Note: the PDK is modified. The flow below ran on ASAP7 with modified .lib files, in which the cells' delays, pin capacitances and power were randomly rescaled. The results are therefore not those of the original ASAP7. The other PDK files (.lef, .gds, wire RC) are unchanged.

## src/rtl/present_serial_core_pkg.sv

```systemverilog
// Shared definitions for the nibble-serial PRESENT-80 core.
//   core_state_t  : controller state encoding
//   PRESENT_ROUNDS, KEY_W, BLK_W : cipher dimensions
//   p_layer()     : PRESENT bit permutation (pure wiring once elaborated)
package present_serial_core_pkg;

  typedef enum logic [1:0] {
    ST_IDLE   = 2'd0,
    ST_SBOX   = 2'd1,
    ST_PLAYER = 2'd2,
    ST_FINAL  = 2'd3
  } core_state_t;

  localparam int PRESENT_ROUNDS = 31;
  localparam int KEY_W          = 80;
  localparam int BLK_W          = 64;

  // Bit j moves to (16*j) mod 63; bit 63 stays in place.
  function automatic logic [63:0] p_layer(input logic [63:0] din);
    logic [63:0] dout;
    dout = '0;
    for (int j = 0; j < 63; j++) begin
      dout[6'((16 * j) % 63)] = din[6'(j)];
    end
    dout[63] = din[63];
    return dout;
  endfunction

endpackage

```

## src/rtl/present_serial_core_s_box.sv

```systemverilog
// PRESENT 4-bit substitution box, purely combinational.
//   din  : 4-bit input nibble
//   dout : substituted nibble
module s_box (
  input  logic [3:0] din,
  output logic [3:0] dout
);

  always_comb begin
    dout = 4'h0;
    case (din)
      4'h0: dout = 4'hC;
      4'h1: dout = 4'h5;
      4'h2: dout = 4'h6;
      4'h3: dout = 4'hB;
      4'h4: dout = 4'h9;
      4'h5: dout = 4'h0;
      4'h6: dout = 4'hA;
      4'h7: dout = 4'hD;
      4'h8: dout = 4'h3;
      4'h9: dout = 4'hE;
      4'hA: dout = 4'hF;
      4'hB: dout = 4'h8;
      4'hC: dout = 4'h4;
      4'hD: dout = 4'h7;
      4'hE: dout = 4'h1;
      4'hF: dout = 4'h2;
      default: dout = 4'h0;
    endcase
  end

endmodule

```

## src/rtl/present_serial_core.sv

```systemverilog
// Nibble-serial PRESENT-80 encryption core.
//   Clk_ik        : core clock
//   Reset_irn     : synchronous reset, active low
//   Start_i       : start request, honoured only in IDLE
//   Plaintext_ib  : 64-bit plaintext, captured on accepted start
//   Key_ib        : 80-bit key, captured on accepted start
//   Ciphertext_ob : cipher state register; valid with Done_o, held until next start
//   Busy_o        : high while an encryption is in progress
//   Done_o        : one-cycle result-valid pulse
//
// state  | meaning
// IDLE   | waiting for Start_i
// SBOX   | addRoundKey + S-box on one state nibble per cycle (16 cycles)
// PLAYER | bit permutation and key schedule update (1 cycle)
// FINAL  | final key whitening, pulse Done_o (1 cycle)
module present_serial_core
  import present_serial_core_pkg::*;
#(
  parameter int ROUNDS = PRESENT_ROUNDS
) (
  input  logic        Clk_ik,
  input  logic        Reset_irn,
  input  logic        Start_i,
  input  logic [63:0] Plaintext_ib,
  input  logic [79:0] Key_ib,
  output logic [63:0] Ciphertext_ob,
  output logic        Busy_o,
  output logic        Done_o
);

  core_state_t fsm_q, fsm_d;
  logic [63:0] state_q, state_d;
  logic [79:0] key_q, key_d;
  logic [3:0]  nib_q, nib_d;
  logic [4:0]  rnd_q, rnd_d;
  logic        done_q, done_d;

  logic [63:0] round_key;
  logic [3:0]  sb_state_in, sb_state_out;
  logic [79:0] key_rot, key_upd;
  logic [3:0]  sb_key_out;

  assign round_key   = key_q[79:16];
  assign sb_state_in = state_q[{nib_q, 2'b00} +: 4] ^ round_key[{nib_q, 2'b00} +: 4];

  // Key schedule: rotate left by 61, S-box top nibble, mix round counter.
  assign key_rot = {key_q[18:0], key_q[79:19]};
  assign key_upd = {sb_key_out, key_rot[75:20], key_rot[19:15] ^ rnd_q, key_rot[14:0]};

  s_box u_sbox_state (.din(sb_state_in),   .dout(sb_state_out));
  s_box u_sbox_key   (.din(key_rot[79:76]), .dout(sb_key_out));

  always_comb begin
    fsm_d   = fsm_q;
    state_d = state_q;
    key_d   = key_q;
    nib_d   = nib_q;
    rnd_d   = rnd_q;
    done_d  = 1'b0;
    case (fsm_q)
      ST_IDLE: begin
        if (Start_i) begin
          state_d = Plaintext_ib;
          key_d   = Key_ib;
          nib_d   = 4'd0;
          rnd_d   = 5'd1;
          fsm_d   = ST_SBOX;
        end
      end
      ST_SBOX: begin
        state_d[{nib_q, 2'b00} +: 4] = sb_state_out;
        nib_d = nib_q + 4'd1;
        if (nib_q == 4'd15) fsm_d = ST_PLAYER;
      end
      ST_PLAYER: begin
        state_d = p_layer(state_q);
        key_d   = key_upd;
        if (rnd_q == 5'(ROUNDS)) begin
          fsm_d = ST_FINAL;
        end else begin
          rnd_d = rnd_q + 5'd1;
          fsm_d = ST_SBOX;
        end
      end
      ST_FINAL: begin
        state_d = state_q ^ round_key;
        done_d  = 1'b1;
        fsm_d   = ST_IDLE;
      end
      default: fsm_d = ST_IDLE;
    endcase
  end

  always_ff @(posedge Clk_ik) begin
    if (!Reset_irn) begin
      fsm_q   <= ST_IDLE;
      state_q <= '0;
      key_q   <= '0;
      nib_q   <= 4'd0;
      rnd_q   <= 5'd1;
      done_q  <= 1'b0;
    end else begin
      fsm_q   <= fsm_d;
      state_q <= state_d;
      key_q   <= key_d;
      nib_q   <= nib_d;
      rnd_q   <= rnd_d;
      done_q  <= done_d;
    end
  end

  assign Ciphertext_ob = state_q;
  assign Busy_o        = (fsm_q != ST_IDLE);
  assign Done_o        = done_q;

endmodule

```

## config.mk

```make
export PLATFORM = asap7
export DESIGN_NAME = present_serial_core
export DESIGN_NICKNAME = d
export VERILOG_FILES = /design/src/rtl/present_serial_core_pkg.sv /design/src/rtl/present_serial_core_s_box.sv /design/src/rtl/present_serial_core.sv
export SDC_FILE = /design/constraint.sdc
export NUM_CORES = 1
export LEC_CHECK = 0
export ABC_CLOCK_PERIOD_IN_PS = 475
export BUFFER_PORTS_ARGS = -buffer_cell BUFx2_ASAP7_75t_R
export CAP_MARGIN = 20
export CORE_MARGIN = 3
export CORE_UTILIZATION = 35
export CORNER = TC
export DETAILED_ROUTE_END_ITERATION = 8
export GPL_ROUTABILITY_DRIVEN = 0
export PLACE_DENSITY = 0.67
export SETUP_SLACK_MARGIN = 30.0
export SLEW_MARGIN = 20
export SYNTH_ARGS = -nofsm -noshare
export SYNTH_HDL_FRONTEND = slang
export SYNTH_SLANG_ARGS = --single-unit
export TC_NLDM_LIB_FILES = /design/modified/asap7sc7p5t_AO_RVT_TT_nldm_211120.lib /design/modified/asap7sc7p5t_INVBUF_RVT_TT_nldm_220122.lib /design/modified/asap7sc7p5t_OA_RVT_TT_nldm_211120.lib /design/modified/asap7sc7p5t_SIMPLE_RVT_TT_nldm_211120.lib /design/modified/asap7sc7p5t_SEQ_RVT_TT_nldm_220123.lib
```

## constraint.sdc

```tcl
# times in ps, capacitances in fF
create_clock -name Clk_ik -period 475 [get_ports Clk_ik]
set_input_delay 47.5 -clock Clk_ik [delete_from_list [all_inputs] [get_ports Clk_ik]]
set_output_delay 47.5 -clock Clk_ik [all_outputs]
set_load 0.5 [all_outputs]
```

## asap7_excerpts/config.mk

```make
# Some lines of asap7/config.mk
# A value set with ?= is a default, which the design's own settings replace.
export DONT_USE_CELLS          = *x1p*_ASAP7* *xp*_ASAP7*
export DONT_USE_CELLS          += SDF* ICG*
export MIN_ROUTING_LAYER       ?= M2
export MIN_CLK_ROUTING_LAYER   ?= M4
export MAX_ROUTING_LAYER       ?= M7
```

## asap7_excerpts/tech.lef

```lef
# Some lines of asap7/lef/asap7_tech_1x_201209.lef
LAYER M1
  TYPE ROUTING ;
  DIRECTION VERTICAL ;
  PITCH 0.036 ;
  WIDTH 0.018 ;
END M1
LAYER M2
  TYPE ROUTING ;
  DIRECTION HORIZONTAL ;
  WIDTH 0.018 ;
  PITCH 0.045 0.036 ;
END M2
LAYER M3
  TYPE ROUTING ;
  DIRECTION VERTICAL ;
  PITCH 0.036 ;
  WIDTH 0.018 ;
END M3
LAYER M4
  TYPE ROUTING ;
  DIRECTION HORIZONTAL ;
  PITCH 0.048 ;
  WIDTH 0.024 ;
END M4
LAYER M5
  TYPE ROUTING ;
  DIRECTION VERTICAL ;
  PITCH 0.048 ;
  WIDTH 0.024 ;
END M5
LAYER M6
  TYPE ROUTING ;
  DIRECTION HORIZONTAL ;
  PITCH 0.064 ;
  WIDTH 0.032 ;
END M6
LAYER M7
  TYPE ROUTING ;
  DIRECTION VERTICAL ;
  PITCH 0.064 ;
  WIDTH 0.032 ;
  TYPE ROUTING ;
  DIRECTION VERTICAL ;
END M7
# Some lines of asap7/lef/asap7sc7p5t_28_R_1x_220121a.lef
SITE asap7sc7p5t
  CLASS CORE ;
  SIZE 0.054 BY 0.270 ;
END asap7sc7p5t
```

## asap7_excerpts/setRC.tcl

```tcl
# Some lines of asap7/setRC.tcl
# Resistance in kohm and capacitance in fF, per um of wire. Final timing uses extracted values instead.
set_layer_rc -layer M2 -resistance 4.62311E-02 -capacitance 1.84542E-01
set_layer_rc -layer M3 -resistance 3.63251E-02 -capacitance 1.53955E-01
set_layer_rc -layer M4 -resistance 2.03083E-02 -capacitance 1.89434E-01
set_layer_rc -layer M5 -resistance 1.93005E-02 -capacitance 1.71593E-01
set_layer_rc -layer M6 -resistance 1.18619E-02 -capacitance 1.76146E-01
set_layer_rc -layer M7 -resistance 1.25311E-02 -capacitance 1.47030E-01
set_wire_rc -signal -resistance 3.23151E-02 -capacitance 1.73323E-01
set_wire_rc -clock -resistance 5.13971E-02 -capacitance 1.44549E-01
```

## asap7_excerpts/modified/cells.lib

```liberty
/* modified .lib: these are not the original PDK's values */
/* An excerpt, not the whole library; the values are the modified ones that the flow read. Cells:
   for some kinds of gate, the type with the most total area after synthesis (run 1). It also covers
   part of the worst setup path after layout (run 1). Some of that path's arcs have their delay
   table, with only the index points near the path's slews and loads. Where several tables fit an
   arc's edges, the slowest sets its delay; tables that set no delay on this path are left out. The
   other tables are samples, cut to their first index points. Units and nominal conditions, the same
   in each file, are given once. Everything else is left out. */
/* /design/modified/asap7sc7p5t_AO_RVT_TT_nldm_211120.lib (modified) */
library (asap7sc7p5t_AO_RVT_TT_nldm_211120) {
  delay_model : table_lookup;
  capacitive_load_unit (1,ff);
  leakage_power_unit : "1pW";
  time_unit : "1ps";
  voltage_unit : "1V";
  nom_voltage : 0.7;
  lu_table_template (delay_template_7x7_x1) {
    variable_1 : input_net_transition;
    variable_2 : total_output_net_capacitance;
  }
  power_lut_template (power_template_7x7_x1) {
    variable_1 : input_transition_time;
    variable_2 : total_output_net_capacitance;
  }
  cell (AO21x1_ASAP7_75t_R) {
    area : 0.08748;
    leakage_power () {
      value : 219.613;
    }
    pin (Y) {
      direction : output;
      function : "(A1 * A2) + (B)";
      internal_power () {
        related_pin : "B";
        when : "(!A1 * !A2)";
        rise_power (power_template_7x7_x1) {
          index_1 ("5, 10");
          index_2 ("0.72, 1.44, 2.88");
          values ( \
            "0.111179, 0.115639, 0.11929", \
            "0.106603, 0.110811, 0.114596" \
          );
        }
      }
    }
    pin (A1) {
      direction : input;
      capacitance : 0.628308;
      rise_capacitance : 0.628308;
      fall_capacitance : 0.618651;
    }
    pin (A2) {
      direction : input;
      capacitance : 0.644123;
      rise_capacitance : 0.644123;
      fall_capacitance : 0.643659;
    }
    pin (B) {
      direction : input;
      capacitance : 0.644933;
      rise_capacitance : 0.637896;
      fall_capacitance : 0.644933;
    }
  }
  cell (AO21x2_ASAP7_75t_R) {
    area : 0.10206;
    pin (Y) {
      direction : output;
      function : "(A1 * A2) + (B)";
      timing () {
        related_pin : "A1";
        timing_sense : positive_unate;
        timing_type : combinational;
        cell_fall (delay_template_7x7_x1) {
          index_1 ("20, 40");
          index_2 ("11.52, 23.04");
          values ( \
            "35.7436, 49.8362", \
            "40.3706, 54.4431" \
          );
        }
      }
    }
    pin (A1) {
      direction : input;
      capacitance : 0.628663;
      rise_capacitance : 0.628663;
      fall_capacitance : 0.620106;
    }
    pin (A2) {
      direction : input;
      capacitance : 0.646134;
      rise_capacitance : 0.646134;
      fall_capacitance : 0.64568;
    }
    pin (B) {
      direction : input;
      capacitance : 0.646864;
      rise_capacitance : 0.638683;
      fall_capacitance : 0.646864;
    }
  }
}
/* /design/modified/asap7sc7p5t_INVBUF_RVT_TT_nldm_220122.lib (modified) */
library (asap7sc7p5t_INVBUF_RVT_TT_nldm_211120) {
  lu_table_template (delay_template_7x7_x1) {
    variable_1 : input_net_transition;
    variable_2 : total_output_net_capacitance;
  }
  cell (BUFx10_ASAP7_75t_R) {
    area : 0.20412;
    pin (Y) {
      direction : output;
      function : "A";
      timing () {
        related_pin : "A";
        timing_sense : positive_unate;
        timing_type : combinational;
        cell_fall (delay_template_7x7_x1) {
          index_1 ("10, 20, 40");
          index_2 ("92.16, 184.32");
          values ( \
            "55.1008, 85.8278", \
            "58.7437, 89.4566", \
            "65.6879, 96.3234" \
          );
        }
      }
    }
    pin (A) {
      direction : input;
      capacitance : 1.19487;
      rise_capacitance : 1.19487;
      fall_capacitance : 1.19466;
    }
  }
  cell (BUFx2_ASAP7_75t_R) {
    area : 0.0729;
    leakage_power () {
      value : 203.275;
    }
    pin (Y) {
      direction : output;
      function : "A";
    }
    pin (A) {
      direction : input;
      capacitance : 0.528936;
      rise_capacitance : 0.528936;
      fall_capacitance : 0.528888;
    }
  }
  cell (BUFx3_ASAP7_75t_R) {
    area : 0.08748;
    pin (Y) {
      direction : output;
      function : "A";
      timing () {
        related_pin : "A";
        timing_sense : positive_unate;
        timing_type : combinational;
        cell_fall (delay_template_7x7_x1) {
          index_1 ("20, 40, 80");
          index_2 ("5.76, 11.52, 23.04");
          values ( \
            "27.6931, 34.1313, 46.6902", \
            "34.0737, 40.7041, 53.1446", \
            "42.9592, 49.8164, 62.3789" \
          );
        }
      }
    }
    pin (A) {
      direction : input;
      capacitance : 0.623294;
      rise_capacitance : 0.623294;
      fall_capacitance : 0.62327;
    }
  }
  cell (INVx1_ASAP7_75t_R) {
    area : 0.04374;
    leakage_power () {
      value : 93.6206;
    }
    pin (Y) {
      direction : output;
      function : "!A";
      timing () {
        related_pin : "A";
        timing_sense : negative_unate;
        timing_type : combinational;
        cell_rise (delay_template_7x7_x1) {
          index_1 ("5, 10, 20");
          index_2 ("0.72, 1.44, 2.88");
          values ( \
            "8.28858, 11.8095, 18.6906", \
            "10.4392, 13.9391, 20.7755", \
            "13.9118, 18.3223, 25.3975" \
          );
        }
      }
    }
    pin (A) {
      direction : input;
      capacitance : 0.576533;
      rise_capacitance : 0.576533;
      fall_capacitance : 0.576272;
    }
  }
}
/* /design/modified/asap7sc7p5t_OA_RVT_TT_nldm_211120.lib (modified) */
library (asap7sc7p5t_OA_RVT_TT_nldm_211120) {
  lu_table_template (delay_template_7x7_x1) {
    variable_1 : input_net_transition;
    variable_2 : total_output_net_capacitance;
  }
  power_lut_template (power_template_7x7_x1) {
    variable_1 : input_transition_time;
    variable_2 : total_output_net_capacitance;
  }
  cell (OA211x2_ASAP7_75t_R) {
    area : 0.11664;
    leakage_power () {
      value : 174.291;
    }
    pin (Y) {
      direction : output;
      function : "(A1 * B * C) + (A2 * B * C)";
      timing () {
        related_pin : "B";
        timing_sense : positive_unate;
        timing_type : combinational;
        when : "(A1 * !A2 * C)";
        cell_rise (delay_template_7x7_x1) {
          index_1 ("20, 40, 80");
          index_2 ("1.44, 2.88, 5.76");
          values ( \
            "25.0521, 28.4469, 34.1177", \
            "28.9257, 32.2579, 37.961", \
            "34.3796, 37.8808, 43.6657" \
          );
        }
      }
      internal_power () {
        related_pin : "C";
        when : "(!A1 * A2 * B)";
        rise_power (power_template_7x7_x1) {
          index_1 ("5, 10, 20");
          index_2 ("1.44, 2.88");
          values ( \
            "0.197047, 0.20352", \
            "0.194983, 0.201601", \
            "0.193513, 0.199624" \
          );
        }
      }
    }
    pin (A1) {
      direction : input;
      capacitance : 0.536901;
      rise_capacitance : 0.531435;
      fall_capacitance : 0.536901;
    }
    pin (A2) {
      direction : input;
      capacitance : 0.568599;
      rise_capacitance : 0.568316;
      fall_capacitance : 0.568599;
    }
    pin (B) {
      direction : input;
      capacitance : 0.433193;
      rise_capacitance : 0.433193;
      fall_capacitance : 0.426304;
    }
    pin (C) {
      direction : input;
      capacitance : 0.444899;
      rise_capacitance : 0.444899;
      fall_capacitance : 0.435442;
    }
  }
}
/* /design/modified/asap7sc7p5t_SIMPLE_RVT_TT_nldm_211120.lib (modified) */
library (asap7sc7p5t_SIMPLE_RVT_TT_nldm_211120) {
  lu_table_template (delay_template_7x7_x1) {
    variable_1 : input_net_transition;
    variable_2 : total_output_net_capacitance;
  }
  cell (AND3x1_ASAP7_75t_R) {
    area : 0.08748;
    leakage_power () {
      value : 142.072;
    }
    pin (Y) {
      direction : output;
      function : "(A * B * C)";
      timing () {
        related_pin : "A";
        timing_sense : positive_unate;
        timing_type : combinational;
        cell_rise (delay_template_7x7_x1) {
          index_1 ("5, 10");
          index_2 ("0.72, 1.44");
          values ( \
            "16.4274, 19.2642", \
            "17.3993, 20.2715" \
          );
        }
      }
    }
    pin (A) {
      direction : input;
      capacitance : 0.672321;
      rise_capacitance : 0.671576;
      fall_capacitance : 0.672321;
    }
    pin (B) {
      direction : input;
      capacitance : 0.630437;
      rise_capacitance : 0.630437;
      fall_capacitance : 0.616855;
    }
    pin (C) {
      direction : input;
      capacitance : 0.629611;
      rise_capacitance : 0.629611;
      fall_capacitance : 0.614776;
    }
  }
  cell (NAND2x1_ASAP7_75t_R) {
    area : 0.08748;
    leakage_power () {
      value : 93.0602;
    }
    pin (Y) {
      direction : output;
      function : "(!A) + (!B)";
      timing () {
        related_pin : "B";
        timing_sense : negative_unate;
        timing_type : combinational;
        cell_rise (delay_template_7x7_x1) {
          index_1 ("80, 160, 320");
          index_2 ("0.72, 1.44");
          values ( \
            "29.2248, 37.1428", \
            "40.5304, 51.1726", \
            "57.5011, 71.3522" \
          );
        }
      }
    }
    pin (A) {
      direction : input;
      capacitance : 1.18822;
      rise_capacitance : 1.18822;
      fall_capacitance : 1.14477;
    }
    pin (B) {
      direction : input;
      capacitance : 1.1884;
      rise_capacitance : 1.18661;
      fall_capacitance : 1.1884;
    }
  }
  cell (NOR2x1_ASAP7_75t_R) {
    area : 0.08748;
    leakage_power () {
      value : 96.0135;
    }
    pin (Y) {
      direction : output;
      function : "(!A * !B)";
      timing () {
        related_pin : "A";
        timing_sense : negative_unate;
        timing_type : combinational;
        cell_rise (delay_template_7x7_x1) {
          index_1 ("5, 10");
          index_2 ("0.72, 1.44, 2.88");
          values ( \
            "10.0658, 13.1087, 19.1032", \
            "11.6966, 14.7635, 20.7891" \
          );
        }
      }
    }
    pin (A) {
      direction : input;
      capacitance : 1.04141;
      rise_capacitance : 1.00229;
      fall_capacitance : 1.04141;
    }
    pin (B) {
      direction : input;
      capacitance : 1.05787;
      rise_capacitance : 1.05787;
      fall_capacitance : 1.0553;
    }
  }
  cell (OR3x1_ASAP7_75t_R) {
    area : 0.08748;
    leakage_power () {
      value : 157.071;
    }
    pin (Y) {
      direction : output;
      function : "(A) + (B) + (C)";
      timing () {
        related_pin : "A";
        timing_sense : positive_unate;
        timing_type : combinational;
        cell_rise (delay_template_7x7_x1) {
          index_1 ("5, 10, 20");
          index_2 ("0.72, 1.44");
          values ( \
            "10.3777, 12.7647", \
            "11.6847, 14.0672", \
            "13.9272, 16.3155" \
          );
        }
      }
    }
    pin (A) {
      direction : input;
      capacitance : 0.591509;
      rise_capacitance : 0.591509;
      fall_capacitance : 0.589412;
    }
    pin (B) {
      direction : input;
      capacitance : 0.553062;
      rise_capacitance : 0.541743;
      fall_capacitance : 0.553062;
    }
    pin (C) {
      direction : input;
      capacitance : 0.553348;
      rise_capacitance : 0.540973;
      fall_capacitance : 0.553348;
    }
  }
  cell (XOR2x2_ASAP7_75t_R) {
    area : 0.16038;
    leakage_power () {
      value : 239.295;
    }
    pin (Y) {
      direction : output;
      function : "(A * !B) + (!A * B)";
      timing () {
        related_pin : "A";
        timing_sense : positive_unate;
        timing_type : combinational;
        when : "!B";
        cell_rise (delay_template_7x7_x1) {
          index_1 ("5, 10, 20");
          index_2 ("1.44, 2.88");
          values ( \
            "25.3091, 29.6014", \
            "26.6344, 30.9238", \
            "29.092, 33.3613" \
          );
        }
      }
    }
    pin (A) {
      direction : input;
      capacitance : 0.819545;
      rise_capacitance : 0.746841;
      fall_capacitance : 0.819545;
    }
    pin (B) {
      direction : input;
      capacitance : 0.865108;
      rise_capacitance : 0.865108;
      fall_capacitance : 0.85826;
    }
  }
}
/* /design/modified/asap7sc7p5t_SEQ_RVT_TT_nldm_220123.lib (modified) */
library (asap7sc7p5t_SEQ_RVT_TT_nldm_220123) {
  lu_table_template (delay_template_7x7) {
    variable_1 : input_net_transition;
    variable_2 : total_output_net_capacitance;
  }
  power_lut_template (passive_power_template_7x1) {
    variable_1 : input_transition_time;
  }
  cell (DFFHQNx1_ASAP7_75t_R) {
    area : 0.2916;
    leakage_power () {
      value : 344.606;
    }
    pin (QN) {
      direction : output;
      function : "IQN";
      timing () {
        related_pin : "CLK";
        timing_sense : non_unate;
        timing_type : rising_edge;
        cell_fall (delay_template_7x7) {
          index_1 ("5, 10, 20");
          index_2 ("5.76, 11.52");
          values ( \
            "49.2461, 63.4819", \
            "50.4458, 64.678", \
            "52.705, 66.9423" \
          );
        }
      }
    }
    pin (CLK) {
      direction : input;
      capacitance : 0.555441;
      rise_capacitance : 0.555126;
      fall_capacitance : 0.555441;
      internal_power () {
        when : "(!D * !QN)";
        fall_power (passive_power_template_7x1) {
          index_1 ("5, 10, 20");
          values ( \
            "0.619744, 0.616037, 0.609666" \
          );
        }
      }
    }
    pin (D) {
      direction : input;
      capacitance : 0.653822;
      rise_capacitance : 0.653822;
      fall_capacitance : 0.650176;
    }
    ff (IQN,IQNN) {
      clocked_on : "CLK";
      next_state : "!D";
    }
  }
}
```

The following results are with the modified .lib, not the original.
# Cells and area after synthesis (run 1), for the excerpt's cell types
# synth_cells_by_type
lib_cell	count	total_area_um2
DFFHQNx1	160	46.656
OA211x2	184	21.462
AO21x1	217	18.983
NAND2x1	174	15.222
XOR2x2	71	11.387
BUFx2	115	8.384
INVx1	131	5.730
NOR2x1	64	5.599
AND3x1	47	4.112
OR3x1	41	3.587
BUFx3	6	0.525
types not in the excerpt (27)	302	34.715
total	1512	176.360

# Worst setup path after layout (run 1), arc by arc
# With extracted wires. A load is pins plus wire; the timer also models wire resistance, so a delay can differ from the table's value at that load.
# layout_launch
path_kind	register to register
launch_clock_arrival_ps	84.3
# layout_arcs
lib_cell	arc	edge_in_out	wire_delay_in_ps	input_transition_ps	output_load_fF	cell_delay_ps
DFFHQNx1	CLK to QN	rise to fall	0.0	19.5	10.50	63.8
BUFx3	A to Y	fall to fall	0.5	61.1	12.03	45.4
AO21x2	A1 to Y	fall to fall	1.0	34.0	12.00	38.3
BUFx10	A to Y	fall to fall	0.5	37.6	150.89	43.5
NAND2x1	B to Y	fall to rise	138.3	435.3	0.60	66.9
OA211x2	B to Y	rise to rise	0.0	72.7	0.76	31.8
# layout_path_end
t_arrival_ps	514.5
required_ps	543.2
path_slack_ps	28.7

The following results are with the modified .lib, not the original.
==> flow_summary_export.csv, run 1 <==
group,metric,value,unit
outcome,status,"finished with violations",
outcome,failed_checks,"slew limit",
sta,clock_skew,11.2,ps
sta,drv_slew,169,
clock_tree,clk_pin_slew,20,ps
drt,firstDrtPassIters,4,
placed_design,place_area,189,um2
global_routing,grt_overflow,0,
cells_and_area,antennaDiodeCount,0,
drt,wirelength,6560,um
drt,via_per_inst,8.52,
drt,wl_per_cell,3.62,um
clock_tree,postCtsResizedCells,0,
setup_path,cp-end-kind,"flop",
clock_tree,cts_buffers,17,
clock_tree,clk_path_buf_depth,2,
cells_and_area,nFillCells,2505,
sta,timing.setup.tns,0,ps
synth,yosys_warnings,1,
cells_and_area,multi_input_area,113,um2
clock_tree,cts_tree,"built",
power,leakagePower,0.235,uW
synth,synth-seq-area-share,26.5,%
setup_path,path_max_fanout,152,
power,cellPowerDensity,8260,nW/um2
cells_and_area,finish.net_count,1780,
sta,worst_slew_pin_slew,449,ps
synth,synthCells,1512,
setup_path,required,543,ps
clock_tree,cts-root-buf,"BUFx8",
synth,syn_area_per_cell,0.117,um2
sta,rsz0062_at_grt,"no",
floorplanning,die-area,809,um2
drt,routed-wl-m3,2830,um
setup_path,critPathKind,"flop to flop",
sta,slew_headroom,-40.4,%
floorplanning,die_y,28.4,um
worst_hold_path,hp-class,"input pin to flop",
cells_and_area,final_area,197,um2
setup_path,rr_endpoint,"key_q[52]$_SDFFE_PN0P_",
cells_and_area,seqCellArea,46.7,um2
clock_tree,hold_buffers,0,
synth,synth_nets,1659,
clock_tree,cts_sinks,160,
sta,fmax,2.24,GHz
sta,fin_crit_sh,94.0,%
floorplanning,core-area,496,um2
synth,synth-seq-cells,160,
setup_path,arrival,514,ps
floorplanning,start_util,35.5,%
power,max-vdd-ir-drop,3.00,mV
drt,wl_m2,2270,um
drt,m4_length,1020,um
global_routing,grt_pass1_wl,8930,um
placed_design,io_buffers,212,
floorplanning,io_pins,213,
drt,drc,0,
floorplanning,fp-row-count,82,
synth,synthesis.area,176,um2
global_routing,gr-usage-all-layers,9.32,%
setup_path,crit_start,"fsm_q[1]$_SDFFE_PN0P_",
clock_tree,cts_setup_buffers,0,
sta,finalSetupViolCount,0,
drt,drt_iter0_drc,569,
sta,whs,4.28,ps
cells_and_area,syn_to_final_growth,11.4,%
cells_and_area,layout-drive-gt1-share,44.3,%
setup_path,endpoint,"key_q[52]$_SDFFE_PN0P_",
floorplanning,die_w,28.4,um
setup_path,crit_path_start_kind,"flop",
drt,maxUsedRoutingLayer,"M6",
global_routing,grt_max_degree,153,
drt,dr_total_vias,15418,
clock_tree,cts_max_level,4,
setup_path,r2r_setup_slack,29,ps
job,cap_violations,0,
worst_hold_path,hold_start,"Key_ib[19]",
sta,finalHoldViolations,0,
global_routing,grt_pass1_vias,13096,
setup_path,r2r_start,"fsm_q[1]$_SDFFE_PN0P_",
clock_tree,clock_latency,84,ps
drt,ant_nets,0,
sta,fin_crit,446,ps
setup_path,r2r_cells,5,
placed_design,hpwl,5020,um
synth,ys_types,38,
## through the flow
step / power, uW / setup WS [ps] / std cells / util, %
6_report: 1620 / 28.7 / 1810 / 39.6
2_1_floorplan: 1090 / 95.7 / 1512 / -
3_5_place_dp: 1200 / 32.2 / 1778 / 38.0
4_1_cts: 1610 / 33.8 / 1810 / 39.6
5_1_grt: 1650 / 30.1 / 1810 / 39.6
3_3_place_gp: 1200 / 37.9 / 1778 / 38.0
## area by class of cell
type                    instances  area share [%]
clock inverters                15            1.30
inverters                     131            2.93
flip-flops and latches        160            23.8
clock buffers                  17            2.70
multi-input cells            1087            57.5
repair buffers                236            9.35
well taps                     164            2.43
## cells in the final DEF (no fill, tap or decap), drive strengths merged, types with 16 or more instances in the layout
master | netlist | layout
INV | 131 | 141
AND3 | 47 | 47
NAND2 | 175 | 175
XOR2 | 71 | 71
OA211 | 184 | 184
OR3 | 41 | 41
OA33 | 16 | 16
OA21 | 127 | 127
BUF | 134 | 253
AO21 | 217 | 217
AND4 | 24 | 24
AND2 | 32 | 32
NOR2 | 64 | 64
AOI21 | 16 | 16
DFFHQN | 160 | 160
## how the worst min path moves through the flow
stage | endpoint | slack, ps | cells after the start
after CTS | key_q[19]$_SDFFE_PN0P_ | 4 | 4
after floorplan | rnd_q[4]$_SDFFE_PN0P_ | 40 | 1
after detailed placement | rnd_q[4]$_SDFFE_PN0P_ | 43 | 1
after global routing | Ciphertext_ob[47]$_SDFFE_PN0P_ | 4 | 4
final | key_q[19]$_SDFFE_PN0P_ | 4 | 4
after global placement | rnd_q[4]$_SDFFE_PN0P_ | 42 | 1
## critical path, stage by stage (launching register included)
cell	delay, ps
DFFHQNx1	64
BUFx3	45
AO21x2	38
BUFx10	44
NAND2x1	67
OA211x2	32
## synth_stat cells, drive strengths merged
cell | number | area (um2)
NOR3 | 2 | 0.321
OR4 | 4 | 0.423
OAI21 | 10 | 1.17
OA33 | 16 | 2.33
AO222 | 2 | 0.350
OA21 | 127 | 13.0
BUF | 134 | 11.0
NAND2 | 175 | 15.4
INV | 131 | 5.73
OR3 | 41 | 3.59
AOI21 | 16 | 1.87
XOR2 | 71 | 11.4
NOR2 | 64 | 5.60
AND4 | 24 | 2.45
OR5 | 2 | 0.233
AND3 | 47 | 4.11
AND2 | 32 | 2.80
AO32 | 5 | 0.583
XNOR2 | 9 | 1.49
DFFHQN | 160 | 46.7
AO22 | 3 | 0.394
OA22 | 4 | 0.583
OR2 | 9 | 0.787
OA211 | 184 | 21.5
AO21 | 217 | 19.0
AO31 | 1 | 0.233
AO221 | 8 | 1.17
NAND3 | 2 | 0.321
AND5 | 1 | 0.117
AOI211 | 10 | 1.75
OAI22 | 1 | 0.146
## metal layers
metal  GRT usage [%]  vias up
M7                 0        -
M6                 0        0
M5              3.90        4
M4              5.25      213
M3              16.9     1334
M2              19.8     8300
M1                 -     5567
## sequential cells by signal, indices dropped and copies added (netlist names)
register	cells
rnd_q	5
fsm_q	2
Ciphertext_ob	64
Done_o	1
nib_q	4
u_sbox_key.dout	4
key_q	80
## power by group
| part | switching, uW | internal (uW) |
|---|---|---|
| clock network | 222 | 197 |
| registers | 72.6 | 502 |
| logic | 339 | 290 |
| total | 633 | 989 |
## logic make-up (layout without fill, tap and decap cells)
logic type | Yosys count | in the layout | share of synthesized area [%]
AO/OA/AOI/OAI | 604 | 604 | 36.3
AND/OR/NAND/NOR | 403 | 403 | 20.5
buffers and inverters | 265 | 399 | 9.49
flip-flops | 160 | 160 | 26.5
XOR/XNOR | 80 | 80 | 7.30
No activity file was read; power rests on OpenSTA's default activity.
==> run 2: changes to the inputs <==
Settings changed: ABC_AREA set to 1, BUFFER_PORTS_ARGS -buffer_cell BUFx2_ASAP7_75t_R to -buffer_cell BUFx4_ASAP7_75t_R.
The following results are with the modified .lib, not the original.
==> run 2 against run 1 <==
Net effect:
- the run now ends clean
- die area is 1.0% higher
- total power is 5.5% lower
- first-iteration DRC count decreased by 51%
- design area up 4.9%
- clock power barely moved
- register-to-register slack better by 9 ps
- sequential power shrank 6.3%
- utilization grew 1.7 points
- critical path depth up 7
- wire length shrank 1.3%
- area after synthesis grew 1.3%
- critical path type unchanged
==> flow_summary_export.csv, run 2 <==
group,metric,value,unit
sta,slew_headroom,22.4,%
placed_design,io_buffers,212,
clock_tree,cts_tree,"built",
floorplanning,die_y,28.6,um
setup_path,r2r_setup_slack,37,ps
clock_tree,cts_max_level,4,
worst_hold_path,hp-class,"input pin to flop",
sta,fmax,2.29,GHz
cells_and_area,most-common-layout-cells,"OA21x2 (278), AO21x1 (261), INVx1 (232)",
synth,synth.most_common_cell,"OA21x2",
sta,timing.setup.tns,0,ps
sta,drv_slew,0,
clock_tree,clk_pin_slew,15,ps
cells_and_area,largest_reg_flops,80,
clock_tree,clk_path_buf_depth,2,
synth,synth_nets,1726,
clock_tree,cts-root-buf,"BUFx8",
sta,fin_crit,438,ps
setup_path,max_stage_delay,70,ps
setup_path,critPathKind,"flop to flop",
synth,synth-seq-cells,160,
setup_path,path_cells,"BUFx3 > AND2x4 > AOI22x1 > AO21x1 > AND2x2 > AND2x2 > XOR2x2 > OAI21x1 > AND3x1 > NOR2x2 > OAI21x1 > AOI21x1",
power,cellPowerDensity,7440,nW/um2
synth,syn_area_per_cell,0.113,um2
global_routing,grt_pass1_vias,13767,
synth,synthesis.area,179,um2
setup_path,critPathTopFamily,"simple AND/OR/NAND/NOR gates",
cells_and_area,layout_commonest_cell,"OA21x2",
power,leakagePower,0.272,uW
floorplanning,die_w,28.6,um
setup_path,arrival,505,ps
cells_and_area,finish.net_count,1874,
drt,firstDrtPassIters,4,
drt,wl_per_cell,3.40,um
cells_and_area,antennaDiodeCount,0,
clock_tree,cts_buffers,17,
synth,synth_common_cells,"OA21x2 (278), AO21x1 (262), INVx1 (237)",
job,cap_violations,0,
synth,yosysTopAreaCell,"DFFHQNx1",
sta,worst_slew_pin_slew,248,ps
cells_and_area,syn_to_final_growth,15.4,%
synth,yosys_warnings,1,
setup_path,required,542,ps
synth,synthCells,1579,
setup_path,cpMaxStageDelayCell,"DFFHQNx1",
global_routing,gr-usage-all-layers,9.08,%
worst_hold_path,worstHoldPathCells,4,
sta,rsz0062_at_grt,"no",
clock_tree,clock_latency,82,ps
synth,synth_flop_cell,"DFFHQNx1",
cells_and_area,layout-drive-gt1-share,41.4,%
setup_path,r2r_cells,12,
sta,clock_skew,8.49,ps
setup_path,cp-end-kind,"flop",
cells_and_area,nFillCells,2509,
drt,ant_nets,0,
placed_design,pre_cts_slack,42.4,ps
sta,finalSetupViolCount,0,
sta,fin_crit_sh,92.1,%
global_routing,grt_max_degree,84,
global_routing,grt_pass1_wl,9030,um
synth,synth-seq-area-share,26.1,%
floorplanning,fp-row-count,82,
setup_path,path_buf_inv,1,
floorplanning,start_util,35.8,%
clock_tree,cts_sinks,160,
sta,finalHoldViolations,0,
placed_design,hpwl,5060,um
outcome,status,"complete, no violations",
synth,postSynth.asyncResetShare,0,%
power,max-vdd-ir-drop,2.88,mV
drt,via_per_inst,8.34,
sta,worst_slack,37.5,ps
drt,drc,0,
floorplanning,io_pins,213,
floorplanning,die-area,818,um2
synth,ys_types,36,
synth,synth_area_leaders,"DFFHQNx1 (26%), OA21x2 (16%), AO21x1 (13%)",
setup_path,crit_cells,12,
synth,synth.top_cell.area_share,26.1,%
drt,drt_iter0_drc,279,
setup_path,crit_path_start_kind,"flop",
drt,wirelength,6470,um
global_routing,grt_overflow,0,
setup_path,path_max_fanout,17,
cells_and_area,regMostFlops,"key_q",
power,totalPowerFinal,1530,uW
drt,dr_total_vias,15880,
floorplanning,core-area,499,um2
==> run 2: cell count changes after synthesis, moves of 80 or more <==
cell,before,now
OA21x2,127,278
NAND2x1,174,15
OAI21x1,10,105
OA211x2,184,59
INVx1,131,237
AOI21x1,16,96
==> run 2: cells by family after synthesis <==
group / count (synthesis) / synth area share [%]
AOI/OAI and AO/OA: 859 / 50.5
xor gates and xnor gates: 28 / 2.53
buffers and inverters: 357 / 12.0
DFF: 160 / 26.1
and+or+nand+nor: 175 / 8.85
==> run 2: report_power, final <==
part           switching (uW)  leakage [uW]  internal (uW)
combinational             339         0.201            239
clock                     220        0.0163            197
sequential               40.2        0.0545            498
==> run 2: worst register-to-register path: stages, from the launching register on <==
cell	delay [ps]
DFFHQNx1	70
BUFx3	57
AND2x4	40
AOI22x1	18
AO21x1	17
AND2x2	15
AND2x2	14
XOR2x2	57
OAI21x1	21
AND3x1	18
NOR2x2	57
OAI21x1	29
AOI21x1	12
==> run 2: worst paths after layout <==
check,startpoint,endpoint
max,nib_q[1]$_SDFFE_PN0P_,Ciphertext_ob[12]$_SDFFE_PN0P_
min,Plaintext_ib[17],Ciphertext_ob[17]$_SDFFE_PN0P_
max reg2reg,nib_q[1]$_SDFFE_PN0P_,Ciphertext_ob[12]$_SDFFE_PN0P_
min reg2reg,Ciphertext_ob[11]$_SDFFE_PN0P_,Ciphertext_ob[11]$_SDFFE_PN0P_
==> run 2: per-layer routing <==
| layer | part of all wire (%) | wire length [um] | up-vias | track usage, % |
|---|---|---|---|---|
| M1 | - | - | 5706 | - |
| M2 | 34 | 2170 | 8639 | 18.9 |
| M3 | 46 | 2960 | 1327 | 17.6 |
| M4 | 15 | 993 | 208 | 4.66 |
| M5 | 5.4 | 350 | 0 | 3.20 |
| M6 | 0 | 0 | 0 | 0 |
| M7 | 0 | 0 | - | 0 |
==> run 2: metrics by stage <==
stage	std cells	util, %	area [um2]	hold WS (ps)
after global placement	1867	39.5	197	48.2
after global routing	1904	41.4	206	7.38
after floorplan	1579	-	179	44.5
final	1904	41.4	206	11.2
after detailed placement	1869	39.7	198	48.7
after CTS	1902	41.2	206	3.56
==> run 2: layout make-up <==
class | instances | area [um2] | share of cell area (%)
Clock inverter | 15 | 2.57 | 1.24
Tap cell | 164 | 4.78 | 2.32
Multi-Input combinational cell | 1062 | 111 | 53.6
Clock buffer | 17 | 5.31 | 2.57
Inverter | 241 | 10.8 | 5.23
Sequential cell | 160 | 46.7 | 22.6
Timing Repair Buffer | 245 | 25.5 | 12.4
==> run 2: what timing repair did <==
| item | CTS | global route |
|---|---|---|
| hold buffers | 1 | 0 |
| setup buffers | 0 | 0 |
| hold endpoints to repair | 1 | 0 |
| gates resized for setup | 0 | 2 |
| setup endpoints to repair | 0 | 12 |
==> run 3: changes to the inputs <==
Settings changed: CORE_MARGIN 3 to 1.2, PLACE_DENSITY 0.67 to not set.
The following results are with the modified .lib, not the original.
==> run 3 against run 2 <==
Net effect:
- critical path depth grew 2
- combinational power is essentially flat
- register-to-register slack gained 12 ps
- sequential power is essentially flat
- wire length shrank 4.7%
- via count shrank 0.81%
- first-iteration DRC count grew 12%
- largest cell class unchanged
- maximum frequency grew 2.9%
- clock skew shrank 0.13 ps
- flip-flop and latch count is the same
- clock power shrank 6.7%
==> flow_summary_export.csv, run 3 (synthesis results as in run 2) <==
group,metric,value,unit
cells_and_area,most-common-layout-cells,"OA21x2 (278), AO21x1 (261), INVx1 (235)",
drt,wirelength,6170,um
sta,slew_headroom,24.1,%
floorplanning,core-area,505,um2
cells_and_area,regMostFlops,"key_q",
sta,worst_slack,49.7,ps
cells_and_area,nFillCells,2620,
setup_path,cp-end-kind,"flop",
outcome,status,"complete, no violations",
sta,fin_crit,425,ps
placed_design,pre_cts_slack,60.7,ps
job,cap_violations,0,
clock_tree,postCtsResizedCells,0,
floorplanning,die_w,25.0,um
drt,wl_per_cell,3.24,um
sta,fin_crit_sh,89.5,%
floorplanning,die-area,625,um2
drt,drt_iter0_drc,313,
power,cellPowerDensity,7360,nW/um2
cells_and_area,syn_to_final_growth,14.5,%
clock_tree,hold_buffers,1,
global_routing,grt_overflow,0,
cells_and_area,finish.net_count,1873,
drt,firstDrtPassIters,4,
global_routing,gr-usage-all-layers,11.7,%
power,totalPowerFinal,1510,uW
drt,dr_total_vias,15752,
global_routing,grt_pass1_vias,13877,
cells_and_area,antennaDiodeCount,0,
cells_and_area,largest_reg_flops,80,
placed_design,place_area,197,um2
sta,clock_skew,8.36,ps
floorplanning,start_util,35.4,%
drt,ant_nets,0,
clock_tree,clk_path_buf_depth,2,
power,max-vdd-ir-drop,2.88,mV
clock_tree,cts_tree,"built",
floorplanning,io_pins,213,
drt,drc,0,
setup_path,crit_path_start_kind,"flop",
clock_tree,clk_pin_slew,16,ps
power,leakagePower,0.269,uW
sta,finalHoldViolations,0,
sta,drv_slew,0,
placed_design,hpwl,4670,um
sta,finalSetupViolCount,0,
sta,timing.setup.tns,0,ps
clock_tree,cts_sinks,160,
cells_and_area,layout_commonest_cell,"OA21x2",
floorplanning,fp-row-count,83,
global_routing,grt_max_degree,84,
cells_and_area,layout-drive-gt1-share,41.2,%
drt,via_per_inst,8.27,
global_routing,grt_pass1_wl,8760,um
sta,fmax,2.35,GHz
clock_tree,cts_setup_buffers,0,
clock_tree,cts_max_level,4,
worst_hold_path,hp-class,"input pin to flop",
setup_path,required,543,ps
cells_and_area,final_area,205,um2
setup_path,arrival,493,ps
clock_tree,cts-root-buf,"BUFx8",
clock_tree,cts_buffers,17,
setup_path,path_max_fanout,39,
floorplanning,die_y,25.0,um
sta,rsz0062_at_grt,"no",
clock_tree,clock_latency,82,ps
setup_path,critPathKind,"flop to flop",
sta,worst_slew_pin_slew,243,ps
placed_design,io_buffers,212,
run 3: per-stage QoR:
step | util [%] | std cells | hold slack, ps
3_3_place_gp | 39.1 | 1870 | 46.1
4_1_cts | 40.4 | 1903 | 7.86
2_1_floorplan | - | 1579 | 44.5
3_5_place_dp | 39.1 | 1870 | 46.4
6_report | 40.6 | 1905 | 9.95
5_1_grt | 40.6 | 1905 | 8.13
run 3: critical path, stage by stage, from the launching register on:
cell and delay, ps:
DFFHQNx2 53, BUFx3 58, NOR2x1 30, OAI21x1 13
AOI21x1 12, NOR2x1 15, AND2x2 20, XOR2x1 35
AND2x2 23, OR2x2 19, AND2x2 15, OAI21x1 33
BUFx6f 36, OAI21x1 14, AOI21x1 10
run 3: worst paths after layout:
path	startpoint	end	slack, ps	depth (start not counted)
min	Plaintext_ib[7]	Ciphertext_ob[7]$_SDFFE_PN0P_	10	4
max	nib_q[0]$_SDFFE_PN0P_	Ciphertext_ob[3]$_SDFFE_PN0P_	50	14
max reg2reg	nib_q[0]$_SDFFE_PN0P_	Ciphertext_ob[3]$_SDFFE_PN0P_	50	14
min reg2reg	key_q[2]$_SDFFE_PN0P_	key_q[2]$_SDFFE_PN0P_	47	2
run 3: per-layer routing:
metal | track usage (%) | routed length [um] | vias up
M1 | - | - | 5702
M2 | 26.7 | 2270 | 8631
M3 | 23.7 | 2970 | 1233
M4 | 3.50 | 709 | 186
M5 | 2.78 | 211 | 0
M6 | 0 | 0 | 0
M7 | 0 | 0 | -
run 3: final cells by class:
class / count / area [um2] / share of cell area (%)
sequential: 160 / 46.7 / 22.8
clock buffer: 17 / 5.31 / 2.59
tap: 166 / 4.84 / 2.37
multi-input combinational: 1062 / 111 / 54.0
clock inverter: 15 / 1.36 / 0.662
timing repair buffer: 244 / 25.1 / 12.3
inverter: 241 / 10.8 / 5.26
run 3: power breakdown:
| part | total, uW | leakage, uW | switching [uW] | internal [uW] |
|---|---|---|---|---|
| Clock | 389 | 0.0148 | 200 | 189 |
| Sequential | 537 | 0.0545 | 38.2 | 498 |
| Combinational | 581 | 0.199 | 341 | 240 |
